This design was run with a modified .lib file in place of the original IHP SG13G2 PDK's. Gate delays, capacitances and power were changed (see the excerpt below), so these are not the results of the original IHP SG13G2. The PDK's .lef, .gds and wire RC files are unchanged.

===== config.mk =====
export PLATFORM = ihp-sg13g2
export DESIGN_NAME = operand_decode_stage_flat
export DESIGN_NICKNAME = d
export VERILOG_FILES = /design/src/rtl/alu_pkg.sv /design/src/rtl/operand_decode_stage_if.sv /design/src/rtl/reg_file.sv /design/src/rtl/operand_decode_stage.sv /design/src/flat_wrapper.sv
export SDC_FILE = /design/constraint.sdc
export NUM_CORES = 1
export LEC_CHECK = 0
export ABC_AREA = 0
export BUFFER_PORTS_ARGS = -buffer_cell sg13g2_buf_4
export CELL_PAD_IN_SITES_DETAIL_PLACEMENT = 1
export CELL_PAD_IN_SITES_GLOBAL_PLACEMENT = 1
export CORE_ASPECT_RATIO = 1.5
export CORE_MARGIN = 20
export CORE_UTILIZATION = 40
export CTS_BUF_LIST = sg13g2_buf_4 sg13g2_buf_8
export DETAILED_ROUTE_END_ITERATION = 7
export LIB_FILES = /design/modified/sg13g2_stdcell_typ_1p20V_25C.lib
export PLACE_DENSITY_LB_ADDON = 0.1
export SYNTH_ARGS = -nofsm -noshare
export SYNTH_HDL_FRONTEND = slang
export SYNTH_SLANG_ARGS = --single-unit
export TNS_END_PERCENT = 20

===== constraint.sdc =====
create_clock -name clk -period 1.2 [get_ports clk]
set_input_delay 0.06 -clock clk [delete_from_list [all_inputs] [get_ports clk]]
set_output_delay 0.06 -clock clk [all_outputs]
set_load 0.01 [all_outputs]

===== src/rtl/alu_pkg.sv =====
// Shared definitions for the operand decode stage: opcode/condition/shift encodings,
// instruction field positions and the opcode source/destination usage decoder.
package alu_pkg;

    typedef enum logic [3:0] {
        OP_ADD  = 4'b0000,
        OP_SUB  = 4'b0001,
        OP_MUL  = 4'b0010,
        OP_OR   = 4'b0011,
        OP_AND  = 4'b0100,
        OP_XOR  = 4'b0101,
        OP_MOVI = 4'b0110,
        OP_MOV  = 4'b0111,
        OP_CMP  = 4'b1011,
        OP_LDR  = 4'b1101,
        OP_STR  = 4'b1110
    } opcode_e;

    typedef enum logic [3:0] {
        COND_EQ = 4'b0000,
        COND_NE = 4'b0001,
        COND_CS = 4'b0010,
        COND_CC = 4'b0011,
        COND_MI = 4'b0100,
        COND_PL = 4'b0101,
        COND_VS = 4'b0110,
        COND_VC = 4'b0111,
        COND_AL = 4'b1110
    } cond_e;

    typedef enum logic [2:0] {
        SR_NONE = 3'b000,
        SR_RSH  = 3'b001,
        SR_LSH  = 3'b010,
        SR_ROR  = 3'b011
    } sr_cont_e;

    localparam int COND_MSB   = 31;
    localparam int COND_LSB   = 28;
    localparam int OPC_MSB    = 27;
    localparam int OPC_LSB    = 24;
    localparam int S_BIT      = 23;
    localparam int SRC_MSB    = 22;
    localparam int SRC_LSB    = 20;
    localparam int RD_MSB     = 19;
    localparam int RD_LSB     = 16;
    localparam int RN_MSB     = 15;
    localparam int RN_LSB     = 12;
    localparam int RM_MSB     = 11;
    localparam int RM_LSB     = 8;
    localparam int SRB_MSB    = 7;
    localparam int SRB_LSB    = 3;
    localparam int IMM_MSB    = 15;
    localparam int IMM_LSB    = 0;

    typedef struct packed {
        logic legal;
        logic uses_rn;
        logic uses_rm;
        logic writes_rd;
    } op_info_t;

    function automatic op_info_t decode_op(input logic [3:0] op);
        op_info_t info;
        info = '{legal: 1'b0, uses_rn: 1'b0, uses_rm: 1'b0, writes_rd: 1'b0};
        case (op)
            OP_ADD, OP_SUB, OP_MUL, OP_OR, OP_AND, OP_XOR:
                info = '{legal: 1'b1, uses_rn: 1'b1, uses_rm: 1'b1, writes_rd: 1'b1};
            OP_MOVI:
                info = '{legal: 1'b1, uses_rn: 1'b0, uses_rm: 1'b0, writes_rd: 1'b1};
            OP_MOV, OP_LDR:
                info = '{legal: 1'b1, uses_rn: 1'b1, uses_rm: 1'b0, writes_rd: 1'b1};
            OP_CMP:
                info = '{legal: 1'b1, uses_rn: 1'b1, uses_rm: 1'b1, writes_rd: 1'b0};
            OP_STR:
                info = '{legal: 1'b1, uses_rn: 1'b1, uses_rm: 1'b0, writes_rd: 1'b0};
            default:
                info = '{legal: 1'b0, uses_rn: 1'b0, uses_rm: 1'b0, writes_rd: 1'b0};
        endcase
        return info;
    endfunction

endpackage


===== src/rtl/operand_decode_stage_if.sv =====
// Instruction input, writeback and ALU-facing bundle signals of the operand decode stage.
// master drives instructions/writebacks/out_ready; slave is the decode stage itself.
interface operand_decode_stage_if #(
    parameter int DATA_W = 32
);
    logic              in_valid;
    logic              in_ready;
    logic [31:0]       in_instr;
    logic              wb_en;
    logic [3:0]        wb_addr;
    logic [DATA_W-1:0] wb_data;
    logic              out_valid;
    logic              out_ready;
    logic [DATA_W-1:0] out_in1;
    logic [DATA_W-1:0] out_in2;
    logic [3:0]        out_opcode;
    logic [3:0]        out_cond;
    logic              out_s;
    logic [2:0]        out_sr_cont;
    logic [4:0]        out_sr_bit;
    logic [15:0]       out_imm;
    logic [3:0]        out_rd;
    logic              out_we;
    logic              illegal;

    modport master (
        output in_valid, in_instr, wb_en, wb_addr, wb_data, out_ready,
        input  in_ready, out_valid, out_in1, out_in2, out_opcode, out_cond, out_s,
               out_sr_cont, out_sr_bit, out_imm, out_rd, out_we, illegal
    );

    modport slave (
        input  in_valid, in_instr, wb_en, wb_addr, wb_data, out_ready,
        output in_ready, out_valid, out_in1, out_in2, out_opcode, out_cond, out_s,
               out_sr_cont, out_sr_bit, out_imm, out_rd, out_we, illegal
    );
endinterface


===== src/rtl/reg_file.sv =====
// 16-entry architectural register file: two combinational read ports, one write port,
// synchronous reset of every entry to REG_RESET_VAL.
module reg_file #(
    parameter int                DATA_W        = 32,
    parameter logic [DATA_W-1:0] REG_RESET_VAL = {DATA_W{1'b0}}
) (
    input  logic              clk,
    input  logic              rst,
    input  logic              we,
    input  logic [3:0]        waddr,
    input  logic [DATA_W-1:0] wdata,
    input  logic [3:0]        raddr_a,
    input  logic [3:0]        raddr_b,
    output logic [DATA_W-1:0] rdata_a,
    output logic [DATA_W-1:0] rdata_b
);
    logic [DATA_W-1:0] regs_r [16];

    // Register array update: reset fill, otherwise writeback.
    always_ff @(posedge clk) begin
        if (rst) begin
            for (int i = 0; i < 16; i++) begin
                regs_r[i] <= REG_RESET_VAL;
            end
        end else if (we) begin
            regs_r[waddr] <= wdata;
        end
    end

    assign rdata_a = regs_r[raddr_a];
    assign rdata_b = regs_r[raddr_b];
endmodule


===== src/rtl/operand_decode_stage.sv =====
// Decode/operand-read stage feeding the ALU, with RAW scoreboard and registered bundle.
// Optional build macro DECODE_BYPASS_EN forwards same-cycle writeback data to the sources.
module operand_decode_stage
    import alu_pkg::*;
#(
    parameter int                DATA_W        = 32,
    parameter logic [DATA_W-1:0] REG_RESET_VAL = {DATA_W{1'b0}}
) (
    input  logic                   clk,
    input  logic                   rst,
    operand_decode_stage_if.slave  bus
);
    logic [3:0]        op_s;
    logic [3:0]        rd_s;
    logic [3:0]        rn_s;
    logic [3:0]        rm_s;
    op_info_t          info_s;
    logic              rn_hit_s;
    logic              rm_hit_s;
    logic              rn_haz_s;
    logic              rm_haz_s;
    logic              stall_s;
    logic              ready_s;
    logic              xfer_s;
    logic              issue_s;
    logic [DATA_W-1:0] rf_a_s;
    logic [DATA_W-1:0] rf_b_s;
    logic [DATA_W-1:0] opnd_a_s;
    logic [DATA_W-1:0] opnd_b_s;
    logic [15:0]       clr_mask_s;
    logic [15:0]       set_mask_s;
    logic [15:0]       pending_r;

    logic              out_valid_r;
    logic              illegal_r;
    logic [DATA_W-1:0] in1_r;
    logic [DATA_W-1:0] in2_r;
    logic [3:0]        opcode_r;
    logic [3:0]        cond_r;
    logic              s_r;
    logic [2:0]        sr_cont_r;
    logic [4:0]        sr_bit_r;
    logic [15:0]       imm_r;
    logic [3:0]        rd_r;
    logic              we_r;

    reg_file #(
        .DATA_W        (DATA_W),
        .REG_RESET_VAL (REG_RESET_VAL)
    ) u_reg_file (
        .clk     (clk),
        .rst     (rst),
        .we      (bus.wb_en),
        .waddr   (bus.wb_addr),
        .wdata   (bus.wb_data),
        .raddr_a (rn_s),
        .raddr_b (rm_s),
        .rdata_a (rf_a_s),
        .rdata_b (rf_b_s)
    );

    // Field extraction and detection of a writeback landing on a source this cycle.
    always_comb begin
        op_s     = bus.in_instr[OPC_MSB:OPC_LSB];
        rd_s     = bus.in_instr[RD_MSB:RD_LSB];
        rn_s     = bus.in_instr[RN_MSB:RN_LSB];
        rm_s     = bus.in_instr[RM_MSB:RM_LSB];
        info_s   = decode_op(op_s);
        rn_hit_s = bus.wb_en && (bus.wb_addr == rn_s);
        rm_hit_s = bus.wb_en && (bus.wb_addr == rm_s);
    end

`ifdef DECODE_BYPASS_EN
    // A source being written this cycle takes wb_data and no longer counts as pending.
    always_comb begin
        rn_haz_s = info_s.uses_rn && pending_r[rn_s] && !rn_hit_s;
        rm_haz_s = info_s.uses_rm && pending_r[rm_s] && !rm_hit_s;
        opnd_a_s = rn_hit_s ? bus.wb_data : rf_a_s;
        opnd_b_s = rm_hit_s ? bus.wb_data : rf_b_s;
    end
`else
    // Without forwarding, a source being written this cycle waits until the array holds it.
    always_comb begin
        rn_haz_s = info_s.uses_rn && (pending_r[rn_s] || rn_hit_s);
        rm_haz_s = info_s.uses_rm && (pending_r[rm_s] || rm_hit_s);
        opnd_a_s = rf_a_s;
        opnd_b_s = rf_b_s;
    end
`endif

    // Handshake: stall on hazards, accept only when the output slot frees up.
    always_comb begin
        stall_s    = bus.in_valid && info_s.legal && (rn_haz_s || rm_haz_s);
        ready_s    = !stall_s && (!out_valid_r || bus.out_ready);
        xfer_s     = bus.in_valid && ready_s;
        issue_s    = xfer_s && info_s.legal;
        clr_mask_s = bus.wb_en ? (16'h0001 << bus.wb_addr) : 16'h0000;
        set_mask_s = (issue_s && info_s.writes_rd) ? (16'h0001 << rd_s) : 16'h0000;
    end

    // Scoreboard: a new destination claim outranks a writeback release to the same register.
    always_ff @(posedge clk) begin
        if (rst) begin
            pending_r <= 16'h0000;
        end else begin
            pending_r <= (pending_r & ~clr_mask_s) | set_mask_s;
        end
    end

    // Output bundle register and illegal-opcode pulse.
    always_ff @(posedge clk) begin
        if (rst) begin
            out_valid_r <= 1'b0;
            illegal_r   <= 1'b0;
            in1_r       <= {DATA_W{1'b0}};
            in2_r       <= {DATA_W{1'b0}};
            opcode_r    <= 4'h0;
            cond_r      <= 4'h0;
            s_r         <= 1'b0;
            sr_cont_r   <= 3'b000;
            sr_bit_r    <= 5'd0;
            imm_r       <= 16'h0000;
            rd_r        <= 4'h0;
            we_r        <= 1'b0;
        end else begin
            illegal_r <= xfer_s && !info_s.legal;
            if (issue_s) begin
                out_valid_r <= 1'b1;
                in1_r       <= info_s.uses_rn ? opnd_a_s : {DATA_W{1'b0}};
                in2_r       <= info_s.uses_rm ? opnd_b_s : {DATA_W{1'b0}};
                opcode_r    <= op_s;
                cond_r      <= bus.in_instr[COND_MSB:COND_LSB];
                s_r         <= bus.in_instr[S_BIT];
                sr_cont_r   <= bus.in_instr[SRC_MSB:SRC_LSB];
                sr_bit_r    <= bus.in_instr[SRB_MSB:SRB_LSB];
                imm_r       <= bus.in_instr[IMM_MSB:IMM_LSB];
                rd_r        <= rd_s;
                we_r        <= info_s.writes_rd;
            end else if (bus.out_ready) begin
                out_valid_r <= 1'b0;
            end
        end
    end

    assign bus.in_ready    = ready_s;
    assign bus.out_valid   = out_valid_r;
    assign bus.illegal     = illegal_r;
    assign bus.out_in1     = in1_r;
    assign bus.out_in2     = in2_r;
    assign bus.out_opcode  = opcode_r;
    assign bus.out_cond    = cond_r;
    assign bus.out_s       = s_r;
    assign bus.out_sr_cont = sr_cont_r;
    assign bus.out_sr_bit  = sr_bit_r;
    assign bus.out_imm     = imm_r;
    assign bus.out_rd      = rd_r;
    assign bus.out_we      = we_r;
endmodule


===== src/flat_wrapper.sv =====
// flat-port wrapper written by rule: the top's interface ports become plain ports
module operand_decode_stage_flat import alu_pkg::*;
#(
    parameter int                DATA_W        = 32,
    parameter logic [DATA_W-1:0] REG_RESET_VAL = {DATA_W{1'b0}}
)
  (clk, rst, bus_in_valid, bus_in_instr, bus_wb_en, bus_wb_addr, bus_wb_data, bus_out_ready, bus_in_ready, bus_out_valid, bus_out_in1, bus_out_in2, bus_out_opcode, bus_out_cond, bus_out_s, bus_out_sr_cont, bus_out_sr_bit, bus_out_imm, bus_out_rd, bus_out_we, bus_illegal);
  operand_decode_stage_if #(.DATA_W(DATA_W)) bus_i ();
  input  logic clk;
  input  logic rst;
  input wire logic [$bits(bus_i.in_valid)-1:0] bus_in_valid;
  input wire logic [$bits(bus_i.in_instr)-1:0] bus_in_instr;
  input wire logic [$bits(bus_i.wb_en)-1:0] bus_wb_en;
  input wire logic [$bits(bus_i.wb_addr)-1:0] bus_wb_addr;
  input wire logic [$bits(bus_i.wb_data)-1:0] bus_wb_data;
  input wire logic [$bits(bus_i.out_ready)-1:0] bus_out_ready;
  output wire logic [$bits(bus_i.in_ready)-1:0] bus_in_ready;
  output wire logic [$bits(bus_i.out_valid)-1:0] bus_out_valid;
  output wire logic [$bits(bus_i.out_in1)-1:0] bus_out_in1;
  output wire logic [$bits(bus_i.out_in2)-1:0] bus_out_in2;
  output wire logic [$bits(bus_i.out_opcode)-1:0] bus_out_opcode;
  output wire logic [$bits(bus_i.out_cond)-1:0] bus_out_cond;
  output wire logic [$bits(bus_i.out_s)-1:0] bus_out_s;
  output wire logic [$bits(bus_i.out_sr_cont)-1:0] bus_out_sr_cont;
  output wire logic [$bits(bus_i.out_sr_bit)-1:0] bus_out_sr_bit;
  output wire logic [$bits(bus_i.out_imm)-1:0] bus_out_imm;
  output wire logic [$bits(bus_i.out_rd)-1:0] bus_out_rd;
  output wire logic [$bits(bus_i.out_we)-1:0] bus_out_we;
  output wire logic [$bits(bus_i.illegal)-1:0] bus_illegal;
  assign bus_i.in_valid = bus_in_valid;
  assign bus_i.in_instr = bus_in_instr;
  assign bus_i.wb_en = bus_wb_en;
  assign bus_i.wb_addr = bus_wb_addr;
  assign bus_i.wb_data = bus_wb_data;
  assign bus_i.out_ready = bus_out_ready;
  assign bus_in_ready = bus_i.in_ready;
  assign bus_out_valid = bus_i.out_valid;
  assign bus_out_in1 = bus_i.out_in1;
  assign bus_out_in2 = bus_i.out_in2;
  assign bus_out_opcode = bus_i.out_opcode;
  assign bus_out_cond = bus_i.out_cond;
  assign bus_out_s = bus_i.out_s;
  assign bus_out_sr_cont = bus_i.out_sr_cont;
  assign bus_out_sr_bit = bus_i.out_sr_bit;
  assign bus_out_imm = bus_i.out_imm;
  assign bus_out_rd = bus_i.out_rd;
  assign bus_out_we = bus_i.out_we;
  assign bus_illegal = bus_i.illegal;
  operand_decode_stage #(.DATA_W(DATA_W), .REG_RESET_VAL(REG_RESET_VAL)) u_core (.clk(clk), .rst(rst), .bus(bus_i));
endmodule

===== ihp-sg13g2_excerpts/config.mk =====
# Excerpt of ihp-sg13g2/config.mk
# The design's config.mk overrides what is set with ?=.
export DONT_USE_CELLS += \
sg13g2_lgcp_1 \
sg13g2_sighold \
sg13g2_slgcp_1 \
sg13g2_dfrbp_2
export CORE_MARGIN ?= 17.5
export PLACE_DENSITY ?= 0.65
export MIN_ROUTING_LAYER    ?= Metal2
export MAX_ROUTING_LAYER    ?= Metal5

===== ihp-sg13g2_excerpts/tech.lef =====
# Excerpt of ihp-sg13g2/lef/sg13g2_tech.lef
LAYER Metal1
  TYPE ROUTING ;
  DIRECTION HORIZONTAL ;
  PITCH 0.42 ;
  WIDTH 0.16 ;
END Metal1
LAYER Metal2
  TYPE ROUTING ;
  DIRECTION VERTICAL ;
  PITCH 0.48 ;
  WIDTH 0.20 ;
END Metal2
LAYER Metal3
  TYPE ROUTING ;
  DIRECTION HORIZONTAL ;
  PITCH 0.42 ;
  WIDTH 0.20 ;
END Metal3
LAYER Metal4
  TYPE ROUTING ;
  DIRECTION VERTICAL ;
  PITCH 0.48 ;
  WIDTH 0.20 ;
END Metal4
LAYER Metal5
  TYPE ROUTING ;
  DIRECTION HORIZONTAL ;
  PITCH 0.42 ;
  WIDTH 0.20 ;
END Metal5
# Excerpt of ihp-sg13g2/lef/sg13g2_stdcell.lef
SITE CoreSite
  CLASS CORE ;
  SIZE 0.48 BY 3.78 ;
END CoreSite

===== ihp-sg13g2_excerpts/setRC.tcl =====
# Excerpt of ihp-sg13g2/setRC.tcl
# kohm/um and pF/um, for estimates until the routed wires are extracted.
set_layer_rc -layer Metal2 -resistance 2.53519E-03 -capacitance 1.69121E-04
set_layer_rc -layer Metal3 -resistance 1.54329E-03 -capacitance 1.82832E-04
set_layer_rc -layer Metal4 -resistance 6.31424E-04 -capacitance 1.66454E-04
set_layer_rc -layer Metal5 -resistance 6.84051E-04 -capacitance 8.57431E-05
set_wire_rc -signal -resistance 2.07259E-03 -capacitance 1.73072E-04
set_wire_rc -clock -resistance 2.48603E-03 -capacitance 1.44812E-04

===== ihp-sg13g2_excerpts/modified/cells.lib =====
/* modified .lib (not the original values) */
/* Excerpt of the modified library that the flow read. It holds, for a selection of cell families,
   the type with the most instances after synthesis (run 1). Some cells of the worst setup path
   after layout (run 1) are included. Some of that path's arcs have their delay table, with only the
   index points near the path's slews and loads. Of an arc's conditions, only those that set its
   delay on the path are kept. The other tables are samples, cut to their first index points. Other
   cells, attributes and tables are omitted. */
/* /design/modified/sg13g2_stdcell_typ_1p20V_25C.lib (modified) */
library (sg13g2_stdcell_typ_1p20V_25C) {
  delay_model : table_lookup;
  capacitive_load_unit (1,pf);
  leakage_power_unit : "1pW";
  time_unit : "1ns";
  voltage_unit : "1V";
  input_threshold_pct_fall : 50;
  input_threshold_pct_rise : 50;
  nom_voltage : 1.2;
  output_threshold_pct_fall : 50;
  output_threshold_pct_rise : 50;
  slew_lower_threshold_pct_fall : 20;
  slew_lower_threshold_pct_rise : 20;
  slew_upper_threshold_pct_fall : 80;
  slew_upper_threshold_pct_rise : 80;
  power_lut_template (POWER_7x7ds1) {
    variable_1 : input_transition_time;
    variable_2 : total_output_net_capacitance;
  }
  lu_table_template (TIMING_DELAY_7x7ds1) {
    variable_1 : input_net_transition;
    variable_2 : total_output_net_capacitance;
  }
  power_lut_template (passive_POWER_7x1ds1) {
    variable_1 : input_transition_time;
  }
  cell (sg13g2_a22oi_1) {
    area : 10.8486;
    cell_leakage_power : 156.917;
    pin (Y) {
      direction : "output";
      function : "!((A1*A2)+(B1*B2))";
      max_capacitance : 0.3;
      timing () {
        related_pin : "A1";
        timing_sense : negative_unate;
        timing_type : combinational;
        cell_rise (TIMING_DELAY_7x7ds1) {
          index_1 ("0.0186, 0.0966");
          index_2 ("0.001, 0.0234");
          values ( \
            "0.0356897, 0.122463", \
            "0.0541385, 0.144445" \
          );
        }
      }
      internal_power () {
        related_pin : "B2";
        rise_power (POWER_7x7ds1) {
          index_1 ("0.0186, 0.0966");
          index_2 ("0.001, 0.0234");
          values ( \
            "0.00261978, 0.00286716", \
            "0.00235169, 0.00263824" \
          );
        }
      }
    }
    pin (A1) {
      direction : "input";
      capacitance : 0.00313465;
      rise_capacitance : 0.00311138;
      fall_capacitance : 0.00315792;
    }
    pin (A2) {
      direction : "input";
      capacitance : 0.00312665;
      rise_capacitance : 0.00317853;
      fall_capacitance : 0.00307477;
    }
    pin (B1) {
      direction : "input";
      capacitance : 0.00306825;
      rise_capacitance : 0.0032068;
      fall_capacitance : 0.00292971;
    }
    pin (B2) {
      direction : "input";
      capacitance : 0.00304554;
      rise_capacitance : 0.00310958;
      fall_capacitance : 0.00298152;
    }
  }
  cell (sg13g2_and2_1) {
    area : 9.072;
    cell_leakage_power : 83.9421;
    pin (X) {
      direction : "output";
      function : "(A*B)";
      max_capacitance : 0.3;
      timing () {
        related_pin : "A";
        timing_sense : positive_unate;
        timing_type : combinational;
        cell_rise (TIMING_DELAY_7x7ds1) {
          index_1 ("0.0186, 0.0966, 0.174");
          index_2 ("0.001, 0.0234");
          values ( \
            "0.0411044, 0.0837508", \
            "0.0610621, 0.104312", \
            "0.0741588, 0.117921" \
          );
        }
      }
    }
    pin (A) {
      direction : "input";
      capacitance : 0.00233916;
      rise_capacitance : 0.00234082;
      fall_capacitance : 0.00233748;
    }
    pin (B) {
      direction : "input";
      capacitance : 0.00233323;
      rise_capacitance : 0.00238234;
      fall_capacitance : 0.00228412;
    }
  }
  cell (sg13g2_buf_1) {
    area : 7.2576;
    cell_leakage_power : 72.8092;
    pin (X) {
      direction : "output";
      function : "A";
      max_capacitance : 0.3;
    }
    pin (A) {
      direction : "input";
      capacitance : 0.00219549;
      rise_capacitance : 0.00222395;
      fall_capacitance : 0.00216703;
    }
  }
  cell (sg13g2_buf_8) {
    area : 23.5872;
    pin (X) {
      direction : "output";
      function : "A";
      max_capacitance : 2.4;
      timing () {
        related_pin : "A";
        timing_sense : positive_unate;
        timing_type : combinational;
        cell_rise (TIMING_DELAY_7x7ds1) {
          index_1 ("0.0966, 0.174");
          index_2 ("0.001, 0.1872");
          values ( \
            "0.0908681, 0.162664", \
            "0.114728, 0.188428" \
          );
        }
      }
    }
    pin (A) {
      direction : "input";
      capacitance : 0.00830881;
      rise_capacitance : 0.00844758;
      fall_capacitance : 0.00817004;
    }
  }
  cell (sg13g2_dfrbpq_1) {
    area : 48.9888;
    cell_leakage_power : 367.572;
    pin (Q) {
      direction : "output";
      function : "IQ";
      max_capacitance : 0.3;
      timing () {
        related_pin : "CLK";
        timing_sense : non_unate;
        timing_type : rising_edge;
        cell_rise (TIMING_DELAY_7x7ds1) {
          index_1 ("0.0186, 0.0966");
          index_2 ("0.001, 0.0234, 0.039");
          values ( \
            "0.106292, 0.150658, 0.180113", \
            "0.13184, 0.176597, 0.206131" \
          );
        }
      }
    }
    pin (CLK) {
      direction : "input";
      capacitance : 0.00282507;
      rise_capacitance : 0.00302874;
      fall_capacitance : 0.00258746;
      internal_power () {
        rise_power (passive_POWER_7x1ds1) {
          index_1 ("0.0186, 0.0966, 0.174");
          values ( \
            "0.0125934, 0.012153, 0.0121831" \
          );
        }
      }
    }
    pin (D) {
      direction : "input";
      capacitance : 0.00144801;
      rise_capacitance : 0.00143772;
      fall_capacitance : 0.00145831;
    }
    pin (RESET_B) {
      direction : "input";
      capacitance : 0.00518839;
      rise_capacitance : 0.00519852;
      fall_capacitance : 0.00517995;
    }
    ff (IQ,IQN) {
      clear : "RESET_B'";
      clocked_on : "CLK";
      next_state : "D";
    }
  }
  cell (sg13g2_dlygate4sd3_1) {
    area : 16.3296;
    pin (X) {
      direction : "output";
      function : "A";
      max_capacitance : 0.3;
      timing () {
        related_pin : "A";
        timing_sense : positive_unate;
        timing_type : combinational;
        cell_rise (TIMING_DELAY_7x7ds1) {
          index_1 ("0.0186, 0.0966, 0.174");
          index_2 ("0.001, 0.0234, 0.039");
          values ( \
            "0.334699, 0.410266, 0.453764", \
            "0.374099, 0.449703, 0.493122", \
            "0.403204, 0.478727, 0.522335" \
          );
        }
      }
    }
    pin (A) {
      direction : "input";
      capacitance : 0.0014567;
      rise_capacitance : 0.00143867;
      fall_capacitance : 0.00147474;
    }
  }
  cell (sg13g2_inv_1) {
    area : 5.4432;
    cell_leakage_power : 38.432;
    pin (Y) {
      direction : "output";
      function : "!(A)";
      max_capacitance : 0.3;
      timing () {
        related_pin : "A";
        timing_sense : negative_unate;
        timing_type : combinational;
        cell_rise (TIMING_DELAY_7x7ds1) {
          index_1 ("0.0186, 0.0966, 0.174");
          index_2 ("0.001, 0.0234");
          values ( \
            "0.0156292, 0.0645216", \
            "0.0302734, 0.096808", \
            "0.0375891, 0.122383" \
          );
        }
      }
    }
    pin (A) {
      direction : "input";
      capacitance : 0.00338359;
      rise_capacitance : 0.00344466;
      fall_capacitance : 0.00332254;
    }
  }
  cell (sg13g2_mux4_1) {
    area : 38.1024;
    cell_leakage_power : 371.98;
    pin (X) {
      direction : "output";
      function : "(A0*(!S0*!S1))+(A1*(S0*!S1))+(A2*(!S0*S1))+(A3*(S0*S1))";
      max_capacitance : 0.3;
      timing () {
        related_pin : "S0";
        timing_sense : negative_unate;
        timing_type : combinational;
        when : "(A2 * !A3 * S1)";
        cell_fall (TIMING_DELAY_7x7ds1) {
          index_1 ("0.0186, 0.0966, 0.174");
          index_2 ("0.001, 0.0234, 0.039");
          values ( \
            "0.113004, 0.159952, 0.183283", \
            "0.135968, 0.182834, 0.206228", \
            "0.150617, 0.197432, 0.220572" \
          );
        }
      }
      internal_power () {
        related_pin : "S1";
        rise_power (POWER_7x7ds1) {
          index_1 ("0.0186, 0.0966, 0.174");
          index_2 ("0.001, 0.0234, 0.039");
          values ( \
            "0.0110803, 0.0115261, 0.0115942", \
            "0.0115175, 0.0120575, 0.0120929", \
            "0.0119227, 0.0123311, 0.0124384" \
          );
        }
      }
    }
    pin (A0) {
      direction : "input";
      capacitance : 0.00356147;
      rise_capacitance : 0.00361713;
      fall_capacitance : 0.00350582;
    }
    pin (A1) {
      direction : "input";
      capacitance : 0.00353247;
      rise_capacitance : 0.0035847;
      fall_capacitance : 0.00348024;
    }
    pin (A2) {
      direction : "input";
      capacitance : 0.00355974;
      rise_capacitance : 0.00361318;
      fall_capacitance : 0.0035063;
    }
    pin (A3) {
      direction : "input";
      capacitance : 0.0036388;
      rise_capacitance : 0.00369074;
      fall_capacitance : 0.00358684;
    }
    pin (S0) {
      direction : "input";
      capacitance : 0.0105584;
      rise_capacitance : 0.0125832;
      fall_capacitance : 0.00853363;
    }
    pin (S1) {
      direction : "input";
      capacitance : 0.0064231;
      rise_capacitance : 0.00649382;
      fall_capacitance : 0.00635238;
    }
  }
  cell (sg13g2_nand2_1) {
    area : 7.2576;
    cell_leakage_power : 59.3093;
    pin (Y) {
      direction : "output";
      function : "!(A*B)";
      max_capacitance : 0.3;
      timing () {
        related_pin : "A";
        timing_sense : negative_unate;
        timing_type : combinational;
        cell_rise (TIMING_DELAY_7x7ds1) {
          index_1 ("0.0186, 0.0966, 0.174");
          index_2 ("0.001, 0.0234");
          values ( \
            "0.0122677, 0.0469046", \
            "0.023601, 0.069937", \
            "0.0292568, 0.0881863" \
          );
        }
      }
    }
    pin (A) {
      direction : "input";
      capacitance : 0.00242418;
      rise_capacitance : 0.00245922;
      fall_capacitance : 0.00238914;
    }
    pin (B) {
      direction : "input";
      capacitance : 0.00250162;
      rise_capacitance : 0.00260067;
      fall_capacitance : 0.00240257;
    }
  }
  cell (sg13g2_nor2_1) {
    area : 7.2576;
    pin (Y) {
      direction : "output";
      function : "!(A+B)";
      max_capacitance : 0.3;
      timing () {
        related_pin : "B";
        timing_sense : negative_unate;
        timing_type : combinational;
        cell_fall (TIMING_DELAY_7x7ds1) {
          index_1 ("0.0966, 0.174, 0.3294");
          index_2 ("0.001, 0.0234, 0.039");
          values ( \
            "0.0328293, 0.0910336, 0.119465", \
            "0.0414531, 0.117159, 0.150623", \
            "0.0523406, 0.156225, 0.199353" \
          );
        }
      }
    }
    pin (A) {
      direction : "input";
      capacitance : 0.00304068;
      rise_capacitance : 0.00301218;
      fall_capacitance : 0.00306918;
    }
    pin (B) {
      direction : "input";
      capacitance : 0.00291906;
      rise_capacitance : 0.00299277;
      fall_capacitance : 0.00284534;
    }
  }
  cell (sg13g2_nor2b_1) {
    area : 9.072;
    cell_leakage_power : 87.2729;
    pin (Y) {
      direction : "output";
      function : "!(A+!B_N)";
      max_capacitance : 0.3;
    }
    pin (A) {
      direction : "input";
      capacitance : 0.00292348;
      rise_capacitance : 0.00299738;
      fall_capacitance : 0.00284958;
    }
    pin (B_N) {
      direction : "input";
      capacitance : 0.00226593;
      rise_capacitance : 0.00229613;
      fall_capacitance : 0.00223574;
    }
  }
  cell (sg13g2_o21ai_1) {
    area : 9.072;
    cell_leakage_power : 113.976;
    pin (Y) {
      direction : "output";
      function : "!((A1+A2)*B1)";
      max_capacitance : 0.3;
      timing () {
        related_pin : "A2";
        timing_sense : negative_unate;
        timing_type : combinational;
        cell_rise (TIMING_DELAY_7x7ds1) {
          index_1 ("0.0186, 0.0966");
          index_2 ("0.0234, 0.039");
          values ( \
            "0.160109, 0.239565", \
            "0.186474, 0.26619" \
          );
        }
      }
    }
    pin (A1) {
      direction : "input";
      capacitance : 0.00306811;
      rise_capacitance : 0.0031524;
      fall_capacitance : 0.00298382;
    }
    pin (A2) {
      direction : "input";
      capacitance : 0.00303995;
      rise_capacitance : 0.00321006;
      fall_capacitance : 0.00286983;
    }
    pin (B1) {
      direction : "input";
      capacitance : 0.00292076;
      rise_capacitance : 0.00300265;
      fall_capacitance : 0.00283887;
    }
  }
  cell (sg13g2_or2_1) {
    area : 9.072;
    cell_leakage_power : 66.6391;
    pin (X) {
      direction : "output";
      function : "(A+B)";
      max_capacitance : 0.3;
      timing () {
        related_pin : "A";
        timing_sense : positive_unate;
        timing_type : combinational;
        cell_rise (TIMING_DELAY_7x7ds1) {
          index_1 ("0.0186, 0.0966");
          index_2 ("0.001, 0.0234");
          values ( \
            "0.0445297, 0.0966494", \
            "0.073889, 0.126422" \
          );
        }
      }
    }
    pin (A) {
      direction : "input";
      capacitance : 0.00266625;
      rise_capacitance : 0.00265604;
      fall_capacitance : 0.00267645;
    }
    pin (B) {
      direction : "input";
      capacitance : 0.00248089;
      rise_capacitance : 0.00253688;
      fall_capacitance : 0.00242489;
    }
  }
  cell (sg13g2_tiehi) {
    area : 7.2576;
    cell_leakage_power : 41.2269;
    pin (L_HI) {
      direction : "output";
      function : "1";
    }
  }
  cell (sg13g2_xor2_1) {
    area : 14.5152;
    cell_leakage_power : 195.906;
    pin (X) {
      direction : "output";
      function : "(A^B)";
      max_capacitance : 0.3;
      timing () {
        related_pin : "A";
        timing_sense : non_unate;
        timing_type : combinational;
        cell_rise (TIMING_DELAY_7x7ds1) {
          index_1 ("0.0186, 0.0966, 0.174");
          index_2 ("0.001, 0.0234, 0.039");
          values ( \
            "0.0440446, 0.143, 0.210775", \
            "0.0655047, 0.167825, 0.23582", \
            "0.0786375, 0.188723, 0.257287" \
          );
        }
      }
    }
    pin (A) {
      direction : "input";
      capacitance : 0.00488348;
      rise_capacitance : 0.0049416;
      fall_capacitance : 0.00482535;
    }
    pin (B) {
      direction : "input";
      capacitance : 0.00436527;
      rise_capacitance : 0.00443425;
      fall_capacitance : 0.00429628;
    }
  }
}

# results with the modified .lib
# The excerpt's cells in the synthesized netlist (run 1)
# synth_cells_by_type
cell	count	total_area_um2
dfrbpq_1	627	30716.0
inv_1	430	2340.6
a22oi_1	419	4545.6
mux4_1	317	12078.5
nand2_1	236	1712.8
nor2b_1	186	1687.4
buf_1	160	1161.2
o21ai_1	29	263.1
nor2_1	27	196.0
buf_8	11	259.5
xor2_1	8	116.1
and2_1	7	63.5
or2_1	4	36.3
tiehi	1	7.3
other types (17)	461	5668.2
total	2923	60851.8

# Cell delays on the worst setup path of the routed design (run 1)
# Extracted parasitics: loads include the wires, and delays are computed at the effective capacitance, not at the whole load.
# layout_launch
kind	in2reg
port_arrival_ns	0.0600
# layout_arcs
cell	arc	edge_in_out	wire_delay_in_ns	in_slew_ns	fanout	load_pF	arc_delay_ns
buf_4	A to X	rise to rise	0.0001	0.0002	3	0.0287	0.0806
dlygate4sd3_1	A to X	rise to rise	0.0003	0.0420	1	0.0074	0.3682
buf_4	A to X	rise to rise	0.0001	0.0486	8	0.0886	0.1516
buf_2	A to X	rise to rise	0.0048	0.1008	5	0.0670	0.1881
buf_8	A to X	rise to rise	0.0010	0.1384	7	0.1021	0.1427
mux4_1	S0 to X	rise to fall	0.0017	0.0633	1	0.0062	0.1371
mux2_1	A1 to X	fall to fall	0.0000	0.0302	1	0.0058	0.0684
o21ai_1	A2 to Y	fall to rise	0.0001	0.0244	1	0.0283	0.1867
nor2_1	B to Y	rise to fall	0.0009	0.2277	1	0.0065	0.0663
mux2_1	A0 to X	fall to fall	0.0001	0.0468	1	0.0019	0.0647
# layout_path_end
t_arrival_ns	1.5236
required_time_ns	1.5054
setup_slack_ns	-0.0182

# results with the modified .lib
==> results of run 1 <==
## power by group through the flow
stage	Combinational, W	Sequential, W	Clock, W
after global placement	0.00542	0.0332	0
after detailed placement	0.00546	0.0332	0
final	0.00573	0.0328	0.0152
after global routing	0.00599	0.0328	0.0160
after floorplan	0.00378	0.0331	0
after CTS	0.00569	0.0328	0.0152
## cell usage in the layout, fill, tap and decap left out, types with 26 or more instances in the layout
cell | netlist | routed
buf_2 | 144 | 129
a21oi_1 | 109 | 109
dfrbpq_1 | 627 | 620
buf_1 | 160 | 228
tiehi | 1 | 627
nand2_1 | 236 | 236
inv_1 | 430 | 430
nor2b_1 | 186 | 186
dlygate4sd3_1 | 0 | 72
mux2_1 | 111 | 111
o21ai_1 | 29 | 29
a22oi_1 | 419 | 419
buf_8 | 11 | 206
buf_4 | 27 | 233
nor2_1 | 27 | 26
mux4_1 | 317 | 317
## flip-flops by register name, indices dropped and copies added (netlist names)
signal and flops:
u_core.u_reg_file.regs_r 512, u_core.bus.out_in1 32, u_core.bus.out_in2 32, u_core.bus.out_imm 16, u_core.pending_r 16, u_core.bus.out_cond 4
u_core.bus.out_opcode 4, u_core.bus.out_rd 4, u_core.bus.out_sr_cont 3, u_core.bus.illegal 1, u_core.bus.out_s 1, u_core.bus.out_valid 1
u_core.bus.out_we 1
## metrics by stage
stage / utilization (%) / total power [W] / cell area, um^2 / hold WS, ns
final: 49.4 / 0.0537 / 74300 / 0.0516
after global placement: 47.0 / 0.0386 / 70700 / 0.186
after CTS: 49.4 / 0.0538 / 74200 / 0.000169
after global routing: 49.4 / 0.0548 / 74300 / 0.0127
after floorplan: - / 0.0369 / 65400 / 0.117
after detailed placement: 47.0 / 0.0386 / 70700 / 0.188
## path summary, 6_finish.rpt
check / depth (start not counted) / end / startpoint / slack, ns
max: 10 / u_core.bus.out_in2[17] / bus_in_instr[10] / -0.02
min: 6 / u_core.u_reg_file.regs_r[11][28] / bus_wb_en / 0.05
max reg2reg: 9 / u_core.bus.out_in2[13] / u_core.pending_r[4] / 0.06
min reg2reg: 2 / u_core.pending_r[12] / u_core.pending_r[12] / 0.20
## area by class of cell
| class | instances | area [um^2] |
|---|---|---|
| Fill cell | 9515 | 76100 |
| Sequential cell | 627 | 30700 |
| Multi-Input combinational cell | 1515 | 24400 |
| Timing Repair Buffer | 771 | 9950 |
| Tie cell | 627 | 4550 |
| Inverter | 431 | 2350 |
| Clock buffer | 97 | 2290 |
| Clock inverter | 1 | 10.9 |
## worst register-to-register path: stages, from the launching register on
cell and delay (ns):
dfrbpq_1 0.15, mux4_1 0.09, nor2_1 0.02, or4_1 0.15, o21ai_1 0.05, buf_1 0.09
or3_1 0.11, buf_4 0.17, buf_8 0.13, mux2_1 0.10
## kinds of logic after synthesis
| family | count (synthesis) |
|---|---|
| AO/OA/AOI/OAI | 557 |
| XOR/XNOR | 9 |
| buffers and inverters | 780 |
| flip-flops | 627 |
| multiplexers | 428 |
| other | 1 |
| AND/OR/NAND/NOR | 521 |
## routing by layer
layer   vias to the layer above  track usage [%]  routed length, um
Metal3                      650             17.4              70300
Metal2                    12600             30.6              95200
Metal1                    12900                -                  -
Metal5                        -                0                 56
Metal4                        6            0.361               5460
## what timing repair did
item                                    4_1_cts  5_1_grt
setup buffers                                 4        2
resized for setup                             8        5
endpoints found under the setup margin        1       22
cloned                                        0        0
hold buffers                                 73        0
hold endpoints to repair                    519        0
pin swaps                                     6        1
==> results.yml, run 1 <==
global_routing:
  grt_pass1_wl_um: 241000
  gr-total-overflow: 0
  grt_max_degree: 17
  first_global_vias: 27100
  grtUsageTotal_pct: 11.8
  antenna_found_initial: 0
power_and_ir_drop:
  power.density_nw_per_um2: 724
  seqPwrFrac_pct: 61.1
  ir_drop_v: 0.0194
  intPower_w: 0.0458
  clock_power_share_pct: 28.3
  switching_share_pct: 14.7
  p_sw_w: 0.00791
  power_leakage_nw: 3480
  pwr-share-comb_pct: 10.7
floorplanning:
  die_w_um: 359
  die_h_um: 518
  io_pins: 178
  core-area_um2: 150000
  dieArea_um2: 186000
  nWellTaps: 0
  core.rowCount: 125
  start_util_pct: 40.5
timing:
  setup_viol: 7
  period_needed_ns: 1.22
  fin_ws_ns: -0.0182
  drv_fanout: 1
  fin_crit_sh_pct: 102
  fin_skew_ns: 0.00999
  max_freq_mhz: 821
  worst_slew_pin_slew_ns: 0.397
  drv_slew: 0
  setup_tns_ns: -0.0856
  final_hold_viol_count: 0
  maxSlewHeadroom_pct: 84.2
  rsz0062_at_grt: "true"
routing:
  dr.pass1.iters: 5
  wl_per_cell_um: 42.0
  initialDrtViolationCount: 1554
  routed_wl_um: 171000
  viasPerCell: 6.42
  post-route-drc-count: 0
  num_vias: 26100
  final_antenna_net_count: 0
synthesis:
  synth-simple-area-share_pct: 7.11
  netlist_instances: 2923
  synthTopCellsByArea: "dfrbpq_1 50%, mux4_1 20%, a22oi_1 7.5%, inv_1 3.8%, mux2_1 3.3%"
  synth_top_cell_by_area: "dfrbpq_1"
  synthMuxAreaShare_pct: 23.2
  yosysMostFrequentCell: "dfrbpq_1"
  yosys_warnings: 1
  ys_seq_area_share_pct: 50.5
  ys_ff_latch: 627
  synth_area_per_cell_um2: 20.8
  synth.distinct_cells: 31
  synth_top_area_share_pct: 50.5
  syn_area_um2: 60900
  synthXorXnorAreaFrac_pct: 0.215
  synth_common_cells: "627 x dfrbpq_1, 430 x inv_1, 419 x a22oi_1"
  synth_ff_type: "dfrbpq_1"
  synth_compound_area_share_pct: 9.53
  synth_comb_area_leader: "multiplexers"
critical_path:
  cp_max_fo: 8
  critical_path_class: "primary input to flip-flop"
  crit_chain: "buf_4, dlygate4sd3_1, buf_4, buf_2, buf_8, mux4_1, mux2_1, o21ai_1, nor2_1, mux2_1"
  max_stage_delay_ns: 0.37
  critPathRequiredTime_ns: 1.51
  worstSetupStartpointType: "primary input"
  path_delay_family: "buffers and inverters"
  arrival_ns: 1.52
  crit_path_top_delay_cell: "dlygate4sd3_1"
  endpoint_kind: "flip-flop"
  critPathBufInv: 5
outcome:
  violations: "max-fanout violations, negative setup slack"
  status: "finished, violations left"
place:
  place_hpwl_um: 132000
  place_ws_ns: -0.0811
  dp.cells: 3896
  globalplace.congestion: 0.481
  port_buffers: 177
clock_network:
  ctsRootBufferMaster: "buf_8"
  htreeDepth: 4
  clkTransAtPathRegs_ns: 0.03
  clk_latency_ns: 0.38
  cts_buffers: 96
  cts_tree: "done"
  cts_sinks: 627
  cts_buffer_depth: 3
worst_hold_path:
  hold_class: "primary input to flip-flop"
finish:
  drive_above_1_share_pct: 14.3
  stdcell_count: 4069
  n_antenna_cell: 0
  nets: 4142
  area_growth_pct: 22.0
flow_run:
  cap_viol_max_count: 0
Note: power is estimated with default switching activity, not from simulation.
==> run 2: changes to the inputs <==
CORE_UTILIZATION = 35   (was 40)
clock period = 1.3 ns   (was 1.2 ns; I/O delays follow)
# results with the modified .lib
==> run 2 against run 1 <==
Effect of this change: the flow finishes with violations (max-fanout violations); first-iteration DRC count up 0.26%; clock skew increased by 0.0064 ns; design area decreased by 1.3%; worst hold slack got worse by 0.0064 ns; final cell count shrank 0.88%; global-route usage fell by 1.1 points; register-to-register slack better by 0.02 ns; core utilization is 6.9 points lower; combinational power fell by 11%; flip-flop and latch count did not move; critical path type unchanged; largest power group unchanged.
==> results.yml, run 2 (synthesis results as in run 1) <==
timing:
  rsz0062_at_grt: "true"
  fin_crit_sh_pct: 99.7
  drv_slew: 0
  worst_slew_pin_slew_ns: 0.566
  fin_skew_ns: 0.0164
  max_freq_mhz: 772
  final_hold_viol_count: 0
  drv_fanout: 1
  fin_ws_ns: 0.00384
  maxSlewHeadroom_pct: 77.4
  hold_ws_ns: 0.0452
  period_needed_ns: 1.30
  setup_viol: 0
power_and_ir_drop:
  ir_drop_v: 0.0141
  power.density_nw_per_um2: 675
  p_total_w: 0.0495
  power_leakage_nw: 4500
finish:
  n_antenna_cell: 0
  nets: 4105
  final_cell_area_um2: 73300
  area_growth_pct: 20.4
  drive_above_1_share_pct: 13.2
  largest_reg_flops: 512
  final_cell_mix: "627 x tiehi, 623 x dfrbpq_1, 431 x inv_1"
  layout_commonest_cell: "tiehi"
  top_register: "u_core.u_reg_file.regs_r"
worst_hold_path:
  hold_depth: 5
  hold_class: "primary input to flip-flop"
  holdPathEnd: "u_core.pending_r[4]"
  hold_start: "rst"
routing:
  routed_wl_um: 174000
  viasPerCell: 6.45
  wl_per_cell_um: 43.0
  dr.pass1.iters: 5
  final_antenna_net_count: 0
  post-route-drc-count: 0
  initialDrtViolationCount: 1558
  num_vias: 26000
floorplanning:
  core-area_um2: 172000
  nWellTaps: 0
  core.rowCount: 134
  die_w_um: 380
  dieArea_um2: 210000
  io_pins: 178
  die_h_um: 551
  start_util_pct: 35.3
critical_path:
  r2r_start: "u_core.pending_r[12]"
  worstSetupStartpointType: "primary input"
  endpoint_kind: "flip-flop"
  reg2reg_depth: 9
  cp_max_fo: 8
  reg2reg_to: "u_core.bus.out_in2[10]"
  critPathRequiredTime_ns: 1.60
  arrival_ns: 1.60
  r2r_setup_slack_ns: 0.08
  critical_path_class: "primary input to flip-flop"
clock_network:
  htreeDepth: 4
  cts_buffer_depth: 3
  clkTransAtPathRegs_ns: 0.04
  cts_buffers: 96
  cts_sinks: 627
  clk_latency_ns: 0.39
  ctsRootBufferMaster: "buf_8"
  cts_tree: "done"
global_routing:
  grt_pass1_wl_um: 247000
  first_global_vias: 27300
  top_usage_layer: "Metal2"
  metal3_usage_pct: 16.7
  gr-total-overflow: 0
  grt_util_metal4_pct: 0.240
  grt_max_degree: 17
  antenna_found_initial: 0
  metal2_usage_pct: 26.6
  grtUsageTotal_pct: 10.7
place:
  place_ws_ns: -0.0508
  place_hpwl_um: 132000
  dpl-instance-area_um2: 69600
  port_buffers: 177
  globalplace.congestion: 0.482
outcome:
  status: "finished, violations left"
  violations: "max-fanout violations"
flow_run:
  cap_viol_max_count: 0
[run 2: cell types whose count changed in the layout (fill, tap and decap cells not counted), moves of 3 or more]
cell and change:
buf_8 -49, dlygate4sd3_1 +5, buf_2 +3, buf_4 +3, dfrbpq_1 +3, dfrbpq_2 -3
[run 2: per-layer routing]
layer / share of wire (%) / up-vias / wire length [um]
Metal1: - / 12800 / -
Metal2: 54 / 12600 / 93800
Metal3: 43 / 582 / 74700
Metal4: 2.9 / 2 / 5010
Metal5: 0.0069 / - / 12
[run 2: power by group]
part | total (W) | internal [W] | switching, W
Clock | 0.0140 | 0.00887 | 0.00517
Combinational | 0.00512 | 0.00312 | 0.00199
Sequential | 0.0303 | 0.0302 | 0.000154
Total | 0.0495 | 0.0421 | 0.00732
[run 2: worst max-delay path by stage]
stage | depth (start not counted) | start | endpoint | slack [ns]
5_1_grt | 7 | u_core.pending_r[13] | bus_in_ready | -0.02
2_1_floorplan | 12 | bus_in_instr[14] | u_core.bus.out_in1[0] | 0.26
3_5_place_dp | 7 | bus_in_instr[11] | u_core.bus.out_in2[4] | -0.05
3_3_place_gp | 7 | bus_in_instr[11] | u_core.bus.out_in2[4] | -0.06
6_report | 9 | bus_wb_en | u_core.u_reg_file.regs_r[12][4] | 0.004
4_1_cts | 9 | bus_in_instr[25] | u_core.pending_r[6] | 0.0007
[run 2: layout make-up]
class,instances,area [um^2]
Clock buffer,97,2290
Clock inverter,2,16.3
Fill cell,11200,99100
Inverter,431,2350
Multi-Input combinational cell,1515,24400
Sequential cell,627,30700
Tie cell,627,4550
Timing Repair Buffer,734,8960
[run 2: worst max-delay path: stages]
cell	delay, ns
dlygate4sd3_1	0.34
buf_4	0.11
nand2_1	0.07
dlygate4sd3_1	0.39
nor4_1	0.12
buf_1	0.17
buf_2	0.23
a22oi_1	0.07
inv_1	0.03
[run 2: what timing repair did]
action                                  CTS  global route
endpoints found under the hold margin   458             1
pin swaps                                 3             5
endpoints found under the setup margin    1             3
setup buffers                             0             3
hold buffers                             76             2
gates resized for setup                   2             7
[run 2: metrics by stage]
step                instances  setup TNS, ns  utilization (%)
finish                   4033              0             42.5
CTS                      4028              0             42.5
floorplan                3549              0                -
global placement         3854         -0.192             40.4
global route             4033        -0.0247             42.5
detailed placement       3854         -0.273             40.4
==> run 3: changes to the inputs <==
==> constraint.sdc (replaced) <==
create_clock -name clk -period 1.3 [get_ports clk]
set_input_delay 0.26 -clock clk [delete_from_list [all_inputs] [get_ports clk]]
set_output_delay 0.26 -clock clk [all_outputs]
set_load 0.01 [all_outputs]
# results with the modified .lib
==> run 3 against run 2 <==
Effect of this change: the flow finishes with violations (max-fanout violations, negative setup slack); total power grew 0.71%; register-to-register slack improved by 0.02 ns; non-clock buffer count up 21; design area increased by 1.9%; flip-flop and latch count did not move; clock-buffer cell count grew 1; fmax decreased by 3.1%; final cell count is 0.55% higher; critical path depth down 2; critical path type is now flip-flop to output pin; clock skew fell by 0.0020 ns.
==> results.yml, run 3 (synthesis results as in run 1) <==
outcome:
  status: "finished, violations left"
  violations: "max-fanout violations, negative setup slack"
finish:
  nets: 4126
  stdcell_count: 4055
  largest_reg_flops: 512
  seqCellArea_um2: 30700
  n_antenna_cell: 0
  multiInputGateArea_um2: 24400
  layout_commonest_cell: "tiehi"
  top_register: "u_core.u_reg_file.regs_r"
  final_cell_mix: "627 x tiehi, 620 x dfrbpq_1, 432 x inv_1"
  drive_above_1_share_pct: 15.1
  final_core_util_pct: 43.3
  n_fill_cell: 11200
  area_growth_pct: 22.6
critical_path:
  cp_max_fo: 3
  reg2reg_depth: 9
  critical_path_class: "flip-flop to output pin"
  reg2reg_to: "u_core.bus.out_in1[5]"
  worstSetupStartpointType: "flip-flop"
  endpoint_kind: "output pin"
  arrival_ns: 1.08
  r2r_start: "u_core.pending_r[4]"
  critPathRequiredTime_ns: 1.04
  r2r_setup_slack_ns: 0.10
floorplanning:
  die_w_um: 380
  nWellTaps: 0
  io_pins: 178
  core.rowCount: 134
  die_h_um: 551
  core-area_um2: 172000
  start_util_pct: 35.3
  dieArea_um2: 210000
timing:
  worst_slew_pin_slew_ns: 0.488
  rsz0062_at_grt: "true"
  setup_viol: 1
  final_hold_viol_count: 0
  drv_fanout: 1
  drv_slew: 0
  period_needed_ns: 1.34
  fin_skew_ns: 0.0144
  fin_crit_sh_pct: 103
  max_freq_mhz: 748
  fin_ws_ns: -0.0377
  maxSlewHeadroom_pct: 80.6
power_and_ir_drop:
  seqPwrFrac_pct: 60.8
  p_sw_w: 0.00736
  power_leakage_nw: 4460
  clock_power_share_pct: 28.4
  ir_drop_v: 0.0241
  pwr-share-comb_pct: 10.8
  p_total_w: 0.0498
  switching_share_pct: 14.8
  intPower_w: 0.0425
  power.density_nw_per_um2: 668
global_routing:
  gr-total-overflow: 0
  antenna_found_initial: 0
  grt_max_degree: 17
  first_global_vias: 27200
  grt_pass1_wl_um: 247000
  grtUsageTotal_pct: 10.7
clock_network:
  htreeDepth: 4
  clkTransAtPathRegs_ns: 0.03
  cts_buffers: 96
  cts_tree: "done"
  cts_sinks: 627
  clk_latency_ns: 0.39
  cts_buffer_depth: 3
  ctsRootBufferMaster: "buf_8"
routing:
  num_vias: 25800
  initialDrtViolationCount: 1578
  post-route-drc-count: 0
  wl_metal3_um: 74800
  dr.pass1.iters: 4
  wl_per_cell_um: 42.9
  final_antenna_net_count: 0
  metal4_length_um: 5230
  drt-metal2-wl_um: 94100
  routed_wl_um: 174000
  viasPerCell: 6.35
place:
  dp.cells: 3898
  place_hpwl_um: 134000
  port_buffers: 177
  globalplace.congestion: 0.481
worst_hold_path:
  hold_depth: 4
  hold_start: "bus_in_instr[9]"
  hold_class: "primary input to flip-flop"
  holdPathEnd: "u_core.bus.out_imm[9]"
flow_run:
  cap_viol_max_count: 0
[run 3: layer usage]
layer / share of wire (%) / global-route usage [%] / vias up
Metal1: - / - / 12800
Metal2: 54 / 26.8 / 12400
Metal3: 43 / 16.7 / 540
Metal4: 3.0 / 0.283 / 0
Metal5: 0 / 0 / -
[run 3: power by group through the flow]
| stage | logic [W] | clock network, W | registers, W |
|---|---|---|---|
| final | 0.00537 | 0.0142 | 0.0303 |
| after global routing | 0.00563 | 0.0151 | 0.0303 |
| after CTS | 0.00535 | 0.0143 | 0.0303 |
| after detailed placement | 0.00519 | 0 | 0.0306 |
| after global placement | 0.00515 | 0 | 0.0306 |
| after floorplan | 0.00349 | 0 | 0.0306 |
[run 3: repair_timing]
item / in CTS / in global routing
hold buffers: 53 / 2
pin swaps: 7 / 5
setup buffers: 4 / 0
endpoints found under the hold margin: 135 / 2
endpoints found under the setup margin: 1 / 1
gates resized for setup: 4 / 4
[run 3: cell type report]
type                       count  share of cell area (%)
clock buffer                  98                    3.10
clock inverter                 2                  0.0146
inverter                     431                    3.15
multi-input combinational   1515                    32.6
sequential                   627                    41.2
tie                          627                    6.10
timing repair buffer         755                    13.8
[run 3: worst max-delay path, stage by stage (launching register included)]
cell and delay [ns]:
dfrbpq_2 0.13, mux2_1 0.07, o21ai_1 0.08, or4_1 0.09, nand3_1 0.06, or2_1 0.10, a22oi_1 0.06, buf_4 0.10
[run 3: worst max-delay path by stage]
stage	from	to	slack, ns	cells after the start
after floorplan	bus_in_instr[14]	u_core.bus.out_in1[0]	0.07	12
after global placement	bus_in_instr[10]	u_core.bus.out_in1[5]	-0.17	10
after global routing	u_core.pending_r[13]	bus_in_ready	-0.18	7
after CTS	u_core.pending_r[13]	bus_in_ready	-0.13	7
final	u_core.pending_r[15]	bus_in_ready	-0.04	7
after detailed placement	bus_in_instr[12]	u_core.bus.out_in1[6]	-0.33	10
[run 3: stage by stage]
stage | setup slack, ns | hold WS, ns | cell area, um^2 | TNS (ns)
CTS | -0.130 | 0.0167 | 74600 | -0.130
finish | -0.0377 | 0.115 | 74600 | -0.0377
detailed placement | -0.330 | 0.192 | 71400 | -18.14
floorplan | 0.0667 | 0.175 | 65400 | 0
global route | -0.177 | 0.0317 | 74600 | -0.177
global placement | -0.165 | 0.187 | 71400 | -18.30
